==> src/rtl/ahb_cfg_bridge.sv <==
// AHB-Lite slave front end for a peripheral configuration register bank.
// Turns word-sized AHB transfers into single-cycle read/write strobes and returns the bank's read data.
module ahb_cfg_bridge #(
    parameter int unsigned AW   = 12,
    parameter int unsigned DW   = 32,
    parameter int unsigned NREG = 16
) (
    input  logic          clk,
    input  logic          rst_n,
    input  logic          hsel_i,
    input  logic [AW-1:0] haddr_i,
    input  logic [1:0]    htrans_i,
    input  logic          hwrite_i,
    input  logic [2:0]    hsize_i,
    input  logic [DW-1:0] hwdata_i,
    input  logic          hready_i,
    output logic          hreadyout_o,
    output logic          hresp_o,
    output logic [DW-1:0] hrdata_o,
    output logic [AW-3:0] reg_addr_o,
    output logic          reg_ren_o,
    output logic          reg_wen_o,
    output logic [DW-1:0] reg_wdata_o,
    input  logic [DW-1:0] reg_rdata_i
);

    localparam int unsigned IW = AW - 2;

    localparam logic [2:0] S_IDLE = 3'd0;
    localparam logic [2:0] S_WR   = 3'd1;
    localparam logic [2:0] S_RD1  = 3'd2;
    localparam logic [2:0] S_RD2  = 3'd3;
    localparam logic [2:0] S_ERR1 = 3'd4;
    localparam logic [2:0] S_ERR2 = 3'd5;

    logic [2:0]    state;
    logic [2:0]    state_nxt;
    logic [IW-1:0] idx;
    logic          accept;
    logic          req_err;

    // Address-phase decode; RD1 and ERR1 hold HREADY low so no new phase can start there
    always_comb begin
        accept  = hsel_i && hready_i && htrans_i[1] && (state != S_RD1) && (state != S_ERR1);
        req_err = (hsize_i != 3'b010) || (haddr_i[1:0] != 2'b00)
                  || (haddr_i[AW-1:2] >= IW'(NREG));
    end

    always_comb begin
        state_nxt = S_IDLE;
        if (state == S_RD1) begin
            state_nxt = S_RD2;
        end else if (state == S_ERR1) begin
            state_nxt = S_ERR2;
        end else if (accept) begin
            if (req_err)       state_nxt = S_ERR1;
            else if (hwrite_i) state_nxt = S_WR;
            else               state_nxt = S_RD1;
        end
    end

    always_ff @(posedge clk) begin
        if (!rst_n) begin
            state    <= S_IDLE;
            idx      <= '0;
            hrdata_o <= '0;
        end else begin
            state <= state_nxt;
            if (accept) idx <= haddr_i[AW-1:2];
            if (state == S_RD1) hrdata_o <= reg_rdata_i;
        end
    end

    // Data-phase outputs decoded from the state register; write data passes straight through
    always_comb begin
        hreadyout_o = 1'b1;
        hresp_o     = 1'b0;
        reg_ren_o   = 1'b0;
        reg_wen_o   = 1'b0;
        reg_addr_o  = '0;
        reg_wdata_o = '0;
        case (state)
            S_WR: begin
                reg_wen_o   = 1'b1;
                reg_addr_o  = idx;
                reg_wdata_o = hwdata_i;
            end
            S_RD1: begin
                reg_ren_o   = 1'b1;
                reg_addr_o  = idx;
                hreadyout_o = 1'b0;
            end
            S_ERR1: begin
                hresp_o     = 1'b1;
                hreadyout_o = 1'b0;
            end
            S_ERR2: begin
                hresp_o     = 1'b1;
            end
            default: ;
        endcase
    end

endmodule

==> config.mk <==
export PLATFORM = asap7
export DESIGN_NAME = ahb_cfg_bridge
export DESIGN_NICKNAME = d
export VERILOG_FILES = /design/src/rtl/ahb_cfg_bridge.sv
export SDC_FILE = /design/constraint.sdc
export NUM_CORES = 1
export LEC_CHECK = 0
export BUFFER_PORTS_ARGS = -buffer_cell BUFx2_ASAP7_75t_R
export CAP_MARGIN = 0
export CORE_MARGIN = 1
export CORE_UTILIZATION = 49
export CORNER = WC
export CTS_CLUSTER_SIZE = 30
export DETAILED_ROUTE_END_ITERATION = 10
export PLACE_DENSITY = 0.84
export SYNTH_ARGS = -nofsm -noshare
export SYNTH_HDL_FRONTEND = slang
export SYNTH_SLANG_ARGS = --single-unit
==> constraint.sdc <==
# times in ps, capacitances in fF
create_clock -name clk -period 620 [get_ports clk]
set_input_delay 0 -clock clk [delete_from_list [all_inputs] [get_ports clk]]
set_output_delay 0 -clock clk [all_outputs]
set_load 1 [all_outputs]
# Word-level counts from Yosys, hierarchy flattened
# Cells that the tools add are included.
[word_totals]
regBits = 45
in_bits = 86
word_cells = 35
[classes]
magnitude_cmp = 1
eq_ne = 7
muxes = 11
bitwise = 1
n_reduce_logical = 11
[op_table]
columns = ["op", "n"]
rows = [
  ["$mux W32", 1],
  ["$ge A10 B5 Y1 const B", 1],
  ["$mux W10", 1],
  ["$mux W3", 3],
  ["$reduce_or A2 Y1", 4],
  ["$eq A3 B3 Y1 const B", 2],
  ["$ne A3 B2 Y1 const B", 2],
  ["$logic_and A1 B1 Y1", 4],
  ["$mux W1", 4],
  ["$mux W2", 2],
  ["$eq A3 B1 Y1 const B", 1],
  ["$eq A3 B2 Y1 const B", 1],
  ["$ne A3 B3 Y1 const B", 1],
  ["$logic_or A1 B1 Y1", 2],
  ["$reduce_bool A2 Y1", 1],
  ["$not A1 Y1", 1],
]

# Logic depth before layout (Yosys ltp)
# Gate-level depths: netlist of run 1.
[depth]
depth_word = 7
mapped_depth = 6
depth_no_buf = 5

# Worst setup path after synthesis of run 1
# Ideal clock, no wire load.
[synth_timing]
kind = "register to register"
startpoint = "reg state[0]"
endpoint = "reg hrdata_o[24]"
arrival_ps = 338.9
t_required_ps = 592.4
path_slack_ps = 253.5
path_stages_with_launch = 7
synth_period_minus_slack_ps = 366.5
path_cell_list = "DFFHQNx1 > INVx1 > OR3x2 > INVx2 > BUFx2 > OA211x2 > BUFx2"
[synth_via]
elab_chain_len = 1
[synth_lines]
columns = ["item", "line_no", "text"]
rows = [
  ["from (decl)", "36", "logic [2:0] state;"],
  ["from (signal assigned)", "68", "state <= state_nxt;"],
  ["$eq A3 B2 Y1", "70", "if (state == S_RD1) hrdata_o <= reg_rdata_i;"],
  ["to (signal assigned)", "70", ""],
  ["to (decl)", "19", "output logic [DW-1:0] hrdata_o,"],
]
# No other way between the ends.
# A chain may end at the register's enable or synchronous reset.

# Worst setup path in the final report of run 1
[layout_timing]
startpoint = "reg state[0]"
endpoint = "out reg_addr_o[9]"
[layout_via]
elab_chain_len = 3
[layout_lines]
columns = ["item", "line_no", "text"]
rows = [
  ["$eq A3 B2 Y1 / $eq A3 B1 Y1 (equally long branches)", "82", "case (state)"],
  ["$reduce_or A2 Y1 (no line) (*)", "n/a", ""],
  ["$mux W10 (*)", "82", ""],
  ["to (decl)", "20", "output logic [AW-3:0] reg_addr_o,"],
]
# Every way passes the cells marked *; elsewhere a longest branch is shown, timed or not.

==> results of run 1 <==
==> Yosys cell counts, drive strengths merged, types with 2 or more instances <==
master | instances | area [um^2]
BUF | 58 | 5.39
DFFHQN | 45 | 13.1
OA211 | 43 | 5.02
INV | 38 | 1.68
AND2 | 33 | 2.89
OR2 | 32 | 2.80
NAND2 | 14 | 1.22
NOR2 | 12 | 1.11
AND3 | 3 | 0.262
OR3 | 3 | 0.277
OA21 | 2 | 0.204
==> flip-flops by register name, summed over array words and instances, names as in the netlist <==
register / flops
hrdata_o: 32
idx: 10
state: 3
==> per-stage QoR <==
step | power, W | setup slack (ps) | area (um^2) | instances | utilization
after global placement | 0.0000873 | 98.5 | 43.0 | 454 | 0.634
final | 0.000134 | 40.6 | 48.3 | 522 | 0.713
after detailed placement | 0.0000875 | 84.3 | 43.0 | 454 | 0.634
after global routing | 0.000137 | 6.03 | 48.3 | 522 | 0.713
after CTS | 0.000134 | 19.9 | 48.3 | 522 | 0.713
after floorplan | 0.0000796 | 254 | 34.7 | 289 | -
==> area by class of cell <==
cell class	instances	area [um^2]	area share
clock buffers	7	0.919	0.0190
clock inverters	1	0.0729	0.00151
inverters	38	1.71	0.0353
multi-input cells	148	14.5	0.300
flip-flops and latches	45	13.1	0.271
well taps	60	1.75	0.0362
repair buffers	223	16.3	0.336
==> logic make-up after synthesis <==
kind of cell	share of synthesized area
XOR/XNOR	0.00462
AND/OR/NAND/NOR	0.257
AO/OA/AOI/OAI	0.156
buffers and inverters	0.204
flip-flops	0.378
==> power groups by stage <==
stage	registers (W)	clock network (W)	logic, W
final	0.0000694	0.0000441	0.0000201
after global routing	0.0000696	0.0000467	0.0000211
after CTS	0.0000694	0.0000443	0.0000199
after detailed placement	0.0000723	0	0.0000152
after global placement	0.0000723	0	0.0000150
after floorplan	0.0000722	0	0.00000734
==> layer usage <==
layer	up-vias	global-route usage	wire [um]
M4	55	0.0588	133
M5	0	0.0373	50
M6	0	0	0
M1	1216	-	-
M3	241	0.168	346
M7	-	0	0
M2	1428	0.198	308
==> timing repair <==
item / CTS / global route
resized for setup: 1 / 1
hold endpoints to repair: 44 / 0
setup endpoints to repair: 10 / 10
hold buffers: 60 / 0
==> worst max-delay path: cells and delay by family, from the launching register on <==
family	cells	cell delay (ps)
flops	1	115
buf+inv	3	149
simple gates	3	227
==> final timing paths <==
kind	start	end	slack, ps
worst max-delay path	state[0]$_SDFF_PN0_	reg_addr_o[9]	41
worst min-delay path	haddr_i[3]	idx[1]$_SDFFE_PN0P_	8
worst max register to register	state[0]$_SDFF_PN0_	hrdata_o[0]$_SDFFE_PN0P_	170
worst min register to register	hrdata_o[11]$_SDFFE_PN0P_	hrdata_o[11]$_SDFFE_PN0P_	113
==> Implementation_results.wiki, run 1 <==
{| class="wikitable"
! Metric !! Value
|-
| Sort of element at the start of the critical path || flop
|-
| I/O Pins || 164
|-
| RSZ-0062 raised after global routing || false
|-
| Wire length of the first global-routing pass || 1330 um
|-
| Endpoint arrival time on the critical path || 579 ps
|-
| Pin count of the biggest net entering global routing || 45
|-
| Number of vias per cell after detailed routing || 5.63
|-
| Path category of the worst min-delay check || in2reg
|-
| Slew Viols, Final || 0
|-
| Slew HR || 0.199
|-
| Number of filler cells placed in the layout || 351
|-
| # clock sinks || 45
|-
| Clock insertion delay at the later pin of the skew report || 81 ps
|-
| Die width || 10.4 um
|-
| Post-route ant nets || 0
|-
| Peak clock frequency supported by timing || 1.73 GHz
|-
| CTS Buffer Depth || 2
|-
| Y dimension of the die || 10.4 um
|-
| Register bit count reported by yosys || 45
|-
| Worst-case clock skew || 7.10 ps
|-
| CP Cell Sequence || INVx1, OR3x2, INVx4, NOR2x2, NOR2x1, BUFx2
|-
| Inserted Clock Buffers || 5
|-
| Async S/R FF share, synth || 0
|-
| FF-to-FF path depth || 4
|-
| Most used cells in the layout excluding fill and tap cells || 228 x BUFx2_ASAP7_75t_R, 45 x DFFHQNx1_ASAP7_75t_R, 43 x OA211x2_ASAP7_75t_R, 37 x INVx1_ASAP7_75t_R, 33 x AND2x2_ASAP7_75t_R
|-
| Cell with the largest stage delay on the worst path || OR3x2_ASAP7_75t_R
|-
| Final nets || 547
|-
| Required time of the critical path || 620 ps
|-
| Global-route usage over all layers || 0.0936
|-
| Most common library cell in the layout ignoring fill and taps || BUFx2_ASAP7_75t_R
|-
| Post-CTS setup buffer count || 0
|-
| Final Setup Violations || 0
|-
| Detail Placement HPWL || 609 um
|-
| Number of antenna diodes || 0
|-
| Number of buffers inserted by port buffering || 162
|-
| Worst hold margin || 8.44 ps
|-
| Clock tree from TritonCTS || built
|-
| Number of levels in the clock H-tree || 2
|-
| Comb power frac || 0.151
|-
| Total number of placement rows || 30
|-
| Number of cells produced by synthesis || 289
|-
| Via count of the first global-routing pass || 2935
|-
| Final sum of negative setup slack || 0 ps
|-
| Placer congestion estimate || 0.543
|-
| Clock edge transition at the registers on the reported setup and hold paths || 66 ps
|-
| Clock power frac || 0.330
|-
| Final-report hold violation count || 0
|-
| Remaining global-route overflow || 0
|-
| Sequential fraction of design power || 0.519
|-
| Share of layout cells above drive strength 1 || 0.747
|-
| Sequential area share after synthesis || 0.378
|-
| Net switching power of the design || 0.0000297 W
|-
| Mean instance size in the synthesized netlist || 0.120 um^2
|-
| Sw Ratio || 0.222
|-
| Type of the setup path with the least slack || reg2out
|-
| Clock tree root buffer cell || BUFx2_ASAP7_75t_R
|-
| Endpoint kind of the worst setup timing path || output port
|-
| Leak pwr || 747 nW
|-
| Worst-case vdd ir drop || 1.08 mV
|-
| Hold-critical path depth || 4
|-
| Netlist area before placement || 34.7 um^2
|-
| Initial detailed-routing violation count || 35
|-
| Most frequently used flop master after synthesis || DFFHQNx1_ASAP7_75t_R
|-
| Minimum clock period || 579 ps
|-
| WL final || 839 um
|-
| Initial Util || 0.512
|-
| WL per Instance || 1.61 um
|-
| Count of warnings emitted by yosys || 1
|-
| Syn-to-layout area delta || 39.3%
|-
| Run status || completed
|-
| Power density normalized to cell area || 2760 nW/um^2
|-
| DRC || 0
|-
| Die Outline Area || 109 um^2
|-
| First-pass DRT Iterations || 3
|-
| Slew at the pin closest to its max-slew limit || 256 ps
|-
| # Max-Cap Violations || 0
|-
| Top fanout value on the critical path || 35
|-
| Total nets after synthesis || 375
|-
| Unique cell type count in the Yosys netlist || 22
|-
| Final worst-path cycle share || 0.935
|-
| Placeable Area || 67.8 um^2
|-
| Design internal power || 0.000103 W
|-
| DR vias || 2940
|-
| Maximum single-stage delay on the critical path || 121 ps
|}
Power figures use the tool's default switching activity.
==> run 2, diff against run 1 <==
- CORE_UTILIZATION: 49 -> 50
- CTS_BUF_LIST: unset -> BUFx8_ASAP7_75t_R
- PLACE_DENSITY: 0.84 -> 0.86
- REMOVE_ABC_BUFFERS: unset -> 1
==> run 2 against run 1 <==
Compared with the run above: sequential power increased by 0.7%; register-to-register slack improved by 4 ps; combinational power decreased by 19%; die area decreased by 1.6%; cell area decreased by 6.8%; count of clock-buffer cells in the layout decreased by 1; setup slack improved by 15 ps; critical path depth unchanged; fmax increased by 2.7%; wire length decreased by 5.1%.
==> Implementation_results.wiki, run 2 (same netlist as run 1, synthesis figures left out) <==
{| class="wikitable"
! Metric !! Value
|-
| Run status || completed
|-
| WL final || 796 um
|-
| FF-to-FF setup slack || 173 ps
|-
| Worst-case vdd ir drop || 1.06 mV
|-
| Max reg flops || 32
|-
| Leak pwr || 703 nW
|-
| Total number of placement rows || 30
|-
| Worst-case clock skew || 1.90 ps
|-
| Clock tree from TritonCTS || built
|-
| Die width || 10.3 um
|-
| Required time of the critical path || 620 ps
|-
| Share of layout cells above drive strength 1 || 0.717
|-
| FF-to-FF path depth || 4
|-
| # clock sinks || 45
|-
| Via count of the first global-routing pass || 2602
|-
| Inserted Clock Buffers || 5
|-
| Peak clock frequency supported by timing || 1.77 GHz
|-
| Register with the highest flop count || hrdata_o
|-
| # Max-Cap Violations || 0
|-
| Type of the setup path with the least slack || reg2out
|-
| Most used cells in the layout excluding fill and tap cells || 176 x BUFx2_ASAP7_75t_R, 45 x DFFHQNx1_ASAP7_75t_R, 43 x OA211x2_ASAP7_75t_R, 37 x INVx1_ASAP7_75t_R, 33 x AND2x2_ASAP7_75t_R
|-
| Number of levels in the clock H-tree || 2
|-
| Area occupied by registers || 13.1 um^2
|-
| DRC || 0
|-
| Final Setup Violations || 0
|-
| Startpoint of the lowest-slack register-to-register path || state[0]$_SDFF_PN0_
|-
| Clock tree root buffer cell || BUFx8_ASAP7_75t_R
|-
| Wire length of the first global-routing pass || 1240 um
|-
| Post-route ant nets || 0
|-
| Slew Viols, Final || 0
|-
| Area occupied by multi-input gates || 14.5 um^2
|-
| Global-route usage over all layers || 0.0882
|-
| Sink of the worst hold path || hrdata_o[20]$_SDFFE_PN0P_
|-
| Endpoint kind of the worst setup timing path || output port
|-
| Final nets || 500
|-
| Clock insertion delay at the later pin of the skew report || 67 ps
|-
| Sort of element at the start of the critical path || flop
|-
| Slew HR || 0.202
|-
| Pin count of the biggest net entering global routing || 45
|-
| Number of antenna diodes || 0
|-
| Minimum clock period || 564 ps
|-
| Initial detailed-routing violation count || 65
|-
| Detail Placement HPWL || 631 um
|-
| Most common library cell in the layout ignoring fill and taps || BUFx2_ASAP7_75t_R
|-
| Endpoint arrival time on the critical path || 564 ps
|-
| Clock edge transition at the registers on the reported setup and hold paths || 25 ps
|-
| Placeable Area || 66.9 um^2
|-
| Number of buffers inserted by port buffering || 162
|-
| First-pass DRT Iterations || 3
|-
| RSZ-0062 raised after global routing || false
|-
| Top fanout value on the critical path || 35
|-
| Slew at the pin closest to its max-slew limit || 255 ps
|-
| Final worst-path cycle share || 0.910
|-
| Leading registers by flop count || hrdata_o: 32 flops, idx: 10 flops, state: 3 flops
|-
| Initial Util || 0.519
|-
| Final design utilization || 0.673
|-
| Post-layout total power || 0.000134 W
|-
| Remaining global-route overflow || 0
|-
| I/O Pins || 164
|-
| Number of filler cells placed in the layout || 376
|-
| Worst flop-to-flop path endpoint || hrdata_o[31]$_SDFFE_PN0P_
|-
| Number of vias per cell after detailed routing || 5.72
|-
| Startpoint of the most critical hold path || reg_rdata_i[20]
|-
| Die Outline Area || 107 um^2
|-
| DR vias || 2711
|-
| Syn-to-layout area delta || 29.8%
|-
| Final-report hold violation count || 0
|-
| Power density normalized to cell area || 2980 nW/um^2
|-
| Y dimension of the die || 10.3 um
|-
| Hold-critical path depth || 3
|-
| WL per Instance || 1.68 um
|-
| CTS Buffer Depth || 2
|-
| Final sum of negative setup slack || 0 ps
|-
| Path category of the worst min-delay check || in2reg
|-
| Placer congestion estimate || 0.554
|}
## run 2: worst max-delay path by stage
stage / startpoint / endpoint / slack [ps] / cells past startpoint
after CTS: state[0]$_SDFF_PN0_ / reg_addr_o[6] / 12 / 6
final: state[0]$_SDFF_PN0_ / reg_addr_o[7] / 56 / 6
after global routing: state[0]$_SDFF_PN0_ / reg_addr_o[6] / 30 / 6
after global placement: state[0]$_SDFF_PN0_ / reg_addr_o[8] / 99 / 6
after floorplan: state[0]$_SDFF_PN0_ / reg_addr_o[0] / 188 / 5
after detailed placement: state[0]$_SDFF_PN0_ / reg_addr_o[6] / 89 / 6
## run 2: worst max-delay path, cell delays in order (launching register included)
cell,delay [ps]
DFFHQNx1_ASAP7_75t_R,103
INVx1_ASAP7_75t_R,30
OR3x2_ASAP7_75t_R,118
INVx3_ASAP7_75t_R,100
NOR2x2_ASAP7_75t_R,82
NOR2x1_ASAP7_75t_R,26
BUFx2_ASAP7_75t_R,35
## run 2: repair_timing
action	in CTS	in global routing
setup buffers	0	0
endpoints found under the setup margin	0	10
gates resized for setup	0	1
hold buffers	13	0
hold endpoints to repair	13	0
## run 2: cell type report
cell class,instances,area share
repair buffers,176,0.285
clock buffers,6,0.0233
clock inverters,1,0.00194
flip-flops and latches,45,0.291
multi-input cells,148,0.322
well taps,60,0.0388
inverters,38,0.0375
## run 2: where the power goes
part	leakage (nW)	switching (W)	internal [W]	total [W]
clock network	21.2	0.0000216	0.0000264	0.0000480
logic	567	0.00000571	0.0000100	0.0000163
registers	114	0.000000814	0.0000690	0.0000699
total	703	0.0000281	0.000105	0.000134
## run 2: stage by stage
stage | hold WS [ps] | setup WS (ps) | area, um^2 | instances
floorplan | 4.97 | 188 | 29.3 | 231
detailed placement | 44.9 | 88.7 | 43.0 | 454
finish | 7.46 | 56.1 | 45.1 | 474
CTS | 6.60 | 11.5 | 45.0 | 474
global placement | 46.0 | 99.3 | 43.0 | 454
global route | 6.37 | 30.3 | 45.1 | 474
## run 2: metal layers
layer  routed length [um]  global-route usage  vias up
M3                    329               0.149      225
M5                     50              0.0362        0
M2                    299               0.193     1291
M6                      0                   0        0
M7                      0                   0        -
M1                      -                   -     1121
M4                    115              0.0576       74
==> run 3, diff against run 2 <==
- CORE_MARGIN: 1 -> 1.2
- SLEW_MARGIN: unset -> 20
==> run 3 against run 2 <==
Compared with the run above: worst hold slack improved by 0.50 ps; count of clock-buffer cells in the layout increased by 1; die area increased by 7.9%; sequential cell count unchanged; sequential power about the same; critical path depth unchanged; clock power increased by 11%; utilization increased by 0.70 points; non-clock buffer count increased by 3; via count increased by 3.6%; register-to-register slack improved by 37 ps; critical path type unchanged; largest power group unchanged; highest routed layer unchanged.
==> Implementation_results.wiki, run 3 (same netlist as run 1, synthesis figures left out) <==
{| class="wikitable"
! Metric !! Value
|-
| Run status || completed
|-
| CTS Buffer Depth || 2
|-
| Leak pwr || 712 nW
|-
| Number of vias per cell after detailed routing || 5.87
|-
| Final nets || 503
|-
| Cell total after placement || 457
|-
| Remaining global-route overflow || 0
|-
| Initial Util || 0.519
|-
| Final Setup Violations || 0
|-
| Slew Viols, Final || 0
|-
| Clock insertion delay at the later pin of the skew report || 67 ps
|-
| Leading registers by flop count || hrdata_o: 32 flops, idx: 10 flops, state: 3 flops
|-
| # clock sinks || 45
|-
| Minimum clock period || 488 ps
|-
| Max reg flops || 32
|-
| Endpoint kind of the worst setup timing path || output port
|-
| Die width || 10.7 um
|-
| Register with the highest flop count || hrdata_o
|-
| Maximum single-stage delay on the critical path || 103 ps
|-
| DR vias || 2808
|-
| Required time of the critical path || 620 ps
|-
| Clock tree root buffer cell || BUFx8_ASAP7_75t_R
|-
| Y dimension of the die || 10.7 um
|-
| Cell with the largest stage delay on the worst path || DFFHQNx1_ASAP7_75t_R
|-
| Slew at the pin closest to its max-slew limit || 185 ps
|-
| Cell family with most CP delay || simple AND/OR/NAND/NOR gates
|-
| Most used cells in the layout excluding fill and tap cells || 177 x BUFx2_ASAP7_75t_R, 45 x DFFHQNx1_ASAP7_75t_R, 43 x OA211x2_ASAP7_75t_R, 37 x INVx1_ASAP7_75t_R, 33 x AND2x2_ASAP7_75t_R
|-
| Sort of element at the start of the critical path || flop
|-
| Placement Setup Slack || 205 ps
|-
| # Max-Cap Violations || 0
|-
| Via count of the first global-routing pass || 2743
|-
| Crit path setup slack, layout || 132 ps
|-
| Die Outline Area || 115 um^2
|-
| Post-layout total power || 0.000140 W
|-
| Post-route ant nets || 0
|-
| Placeable Area || 66.9 um^2
|-
| Inserted Clock Buffers || 5
|-
| DRC || 0
|-
| Final-report hold violation count || 0
|-
| Path category of the worst min-delay check || in2reg
|-
| Number of levels in the clock H-tree || 2
|-
| Placer congestion estimate || 0.538
|-
| Syn-to-layout area delta || 31.1%
|-
| Number of cells in the finished layout apart from fillers || 478
|-
| Total number of placement rows || 30
|-
| First-pass DRT Iterations || 3
|-
| Buffers and inverters on the worst path || 3
|-
| Peak clock frequency supported by timing || 2.05 GHz
|-
| Slew HR || 0.421
|-
| RSZ-0062 raised after global routing || false
|-
| I/O Pins || 164
|-
| Number of buffers inserted by port buffering || 162
|-
| CP Cell Sequence || INVx1, OR3x2, INVx2, NOR2x2, NOR2x1, BUFx2
|-
| Share of layout cells above drive strength 1 || 0.720
|-
| Final worst-path cycle share || 0.787
|-
| Power density normalized to cell area || 3070 nW/um^2
|-
| Type of the setup path with the least slack || reg2out
|-
| Top fanout value on the critical path || 33
|-
| Final sum of negative setup slack || 0 ps
|-
| Detail Placement HPWL || 665 um
|-
| Global-route usage over all layers || 0.0850
|-
| Worst-case clock skew || 2.31 ps
|-
| Clock tree from TritonCTS || built
|-
| Number of antenna diodes || 0
|-
| Endpoint arrival time on the critical path || 488 ps
|-
| WL per Instance || 1.73 um
|-
| Wire length of the first global-routing pass || 1260 um
|-
| Worst-case vdd ir drop || 1.05 mV
|-
| Pin count of the biggest net entering global routing || 45
|-
| Most common library cell in the layout ignoring fill and taps || BUFx2_ASAP7_75t_R
|-
| Clock edge transition at the registers on the reported setup and hold paths || 27 ps
|-
| WL final || 829 um
|-
| Initial detailed-routing violation count || 74
|}
run 3: metal layers:
| layer | wire, um | share of wire | GRT usage |
|---|---|---|---|
| M4 | 151 | 0.18 | 0.0649 |
| M2 | 283 | 0.34 | 0.176 |
| M5 | 55 | 0.066 | 0.0333 |
| M6 | 0 | 0 | 0 |
| M3 | 338 | 0.41 | 0.148 |
| M7 | 0 | 0 | 0 |
run 3: cell type report:
cell class                      instances  area, um^2
Fill cell                             357        21.4
Multi-Input combinational cell        148        14.5
Sequential cell                        45        13.1
Timing Repair Buffer                  179        13.1
Tap cell                               60        1.75
Inverter                               38        1.68
Clock buffer                            7        1.22
Clock inverter                          1       0.117
run 3: final timing paths:
kind / cells past startpoint / start / slack (ps) / end
setup / recovery: 6 / state[0]$_SDFF_PN0_ / 132 / reg_addr_o[0]
hold / removal: 3 / reg_rdata_i[20] / 8 / hrdata_o[20]$_SDFFE_PN0P_
setup reg to reg: 6 / state[1]$_SDFF_PN0_ / 210 / idx[2]$_SDFFE_PN0P_
hold reg to reg: 2 / hrdata_o[18]$_SDFFE_PN0P_ / 114 / hrdata_o[18]$_SDFFE_PN0P_
run 3: worst register-to-register path, stage by stage, from the launching register on:
cell	delay, ps
DFFHQNx1_ASAP7_75t_R	104
XOR2x2_ASAP7_75t_R	68
AO21x1_ASAP7_75t_R	66
BUFx3_ASAP7_75t_R	56
BUFx4f_ASAP7_75t_R	41
NAND2x1_ASAP7_75t_R	17
OA211x2_ASAP7_75t_R	53
run 3: power breakdown:
group / internal [W] / total, W / switching [W]
Clock: 0.0000309 / 0.0000535 / 0.0000226
Combinational: 0.0000101 / 0.0000164 / 0.00000574
Sequential: 0.0000690 / 0.0000699 / 0.000000826
Total: 0.000110 / 0.000140 / 0.0000291
run 3: through the flow:
stage,utilization,hold WS (ps),cell area (um^2)
after global placement,0.643,45.3,43.0
final,0.680,7.96,45.5
after global routing,0.680,5.73,45.5
after floorplan,-,4.97,29.3
after CTS,0.680,7.04,45.5
after detailed placement,0.646,47.5,43.2
run 3: what timing repair did:
item	in CTS	in global routing
hold buffers	13	0
hold endpoints to repair	13	0
setup buffers	0	0
resized for setup	0	0
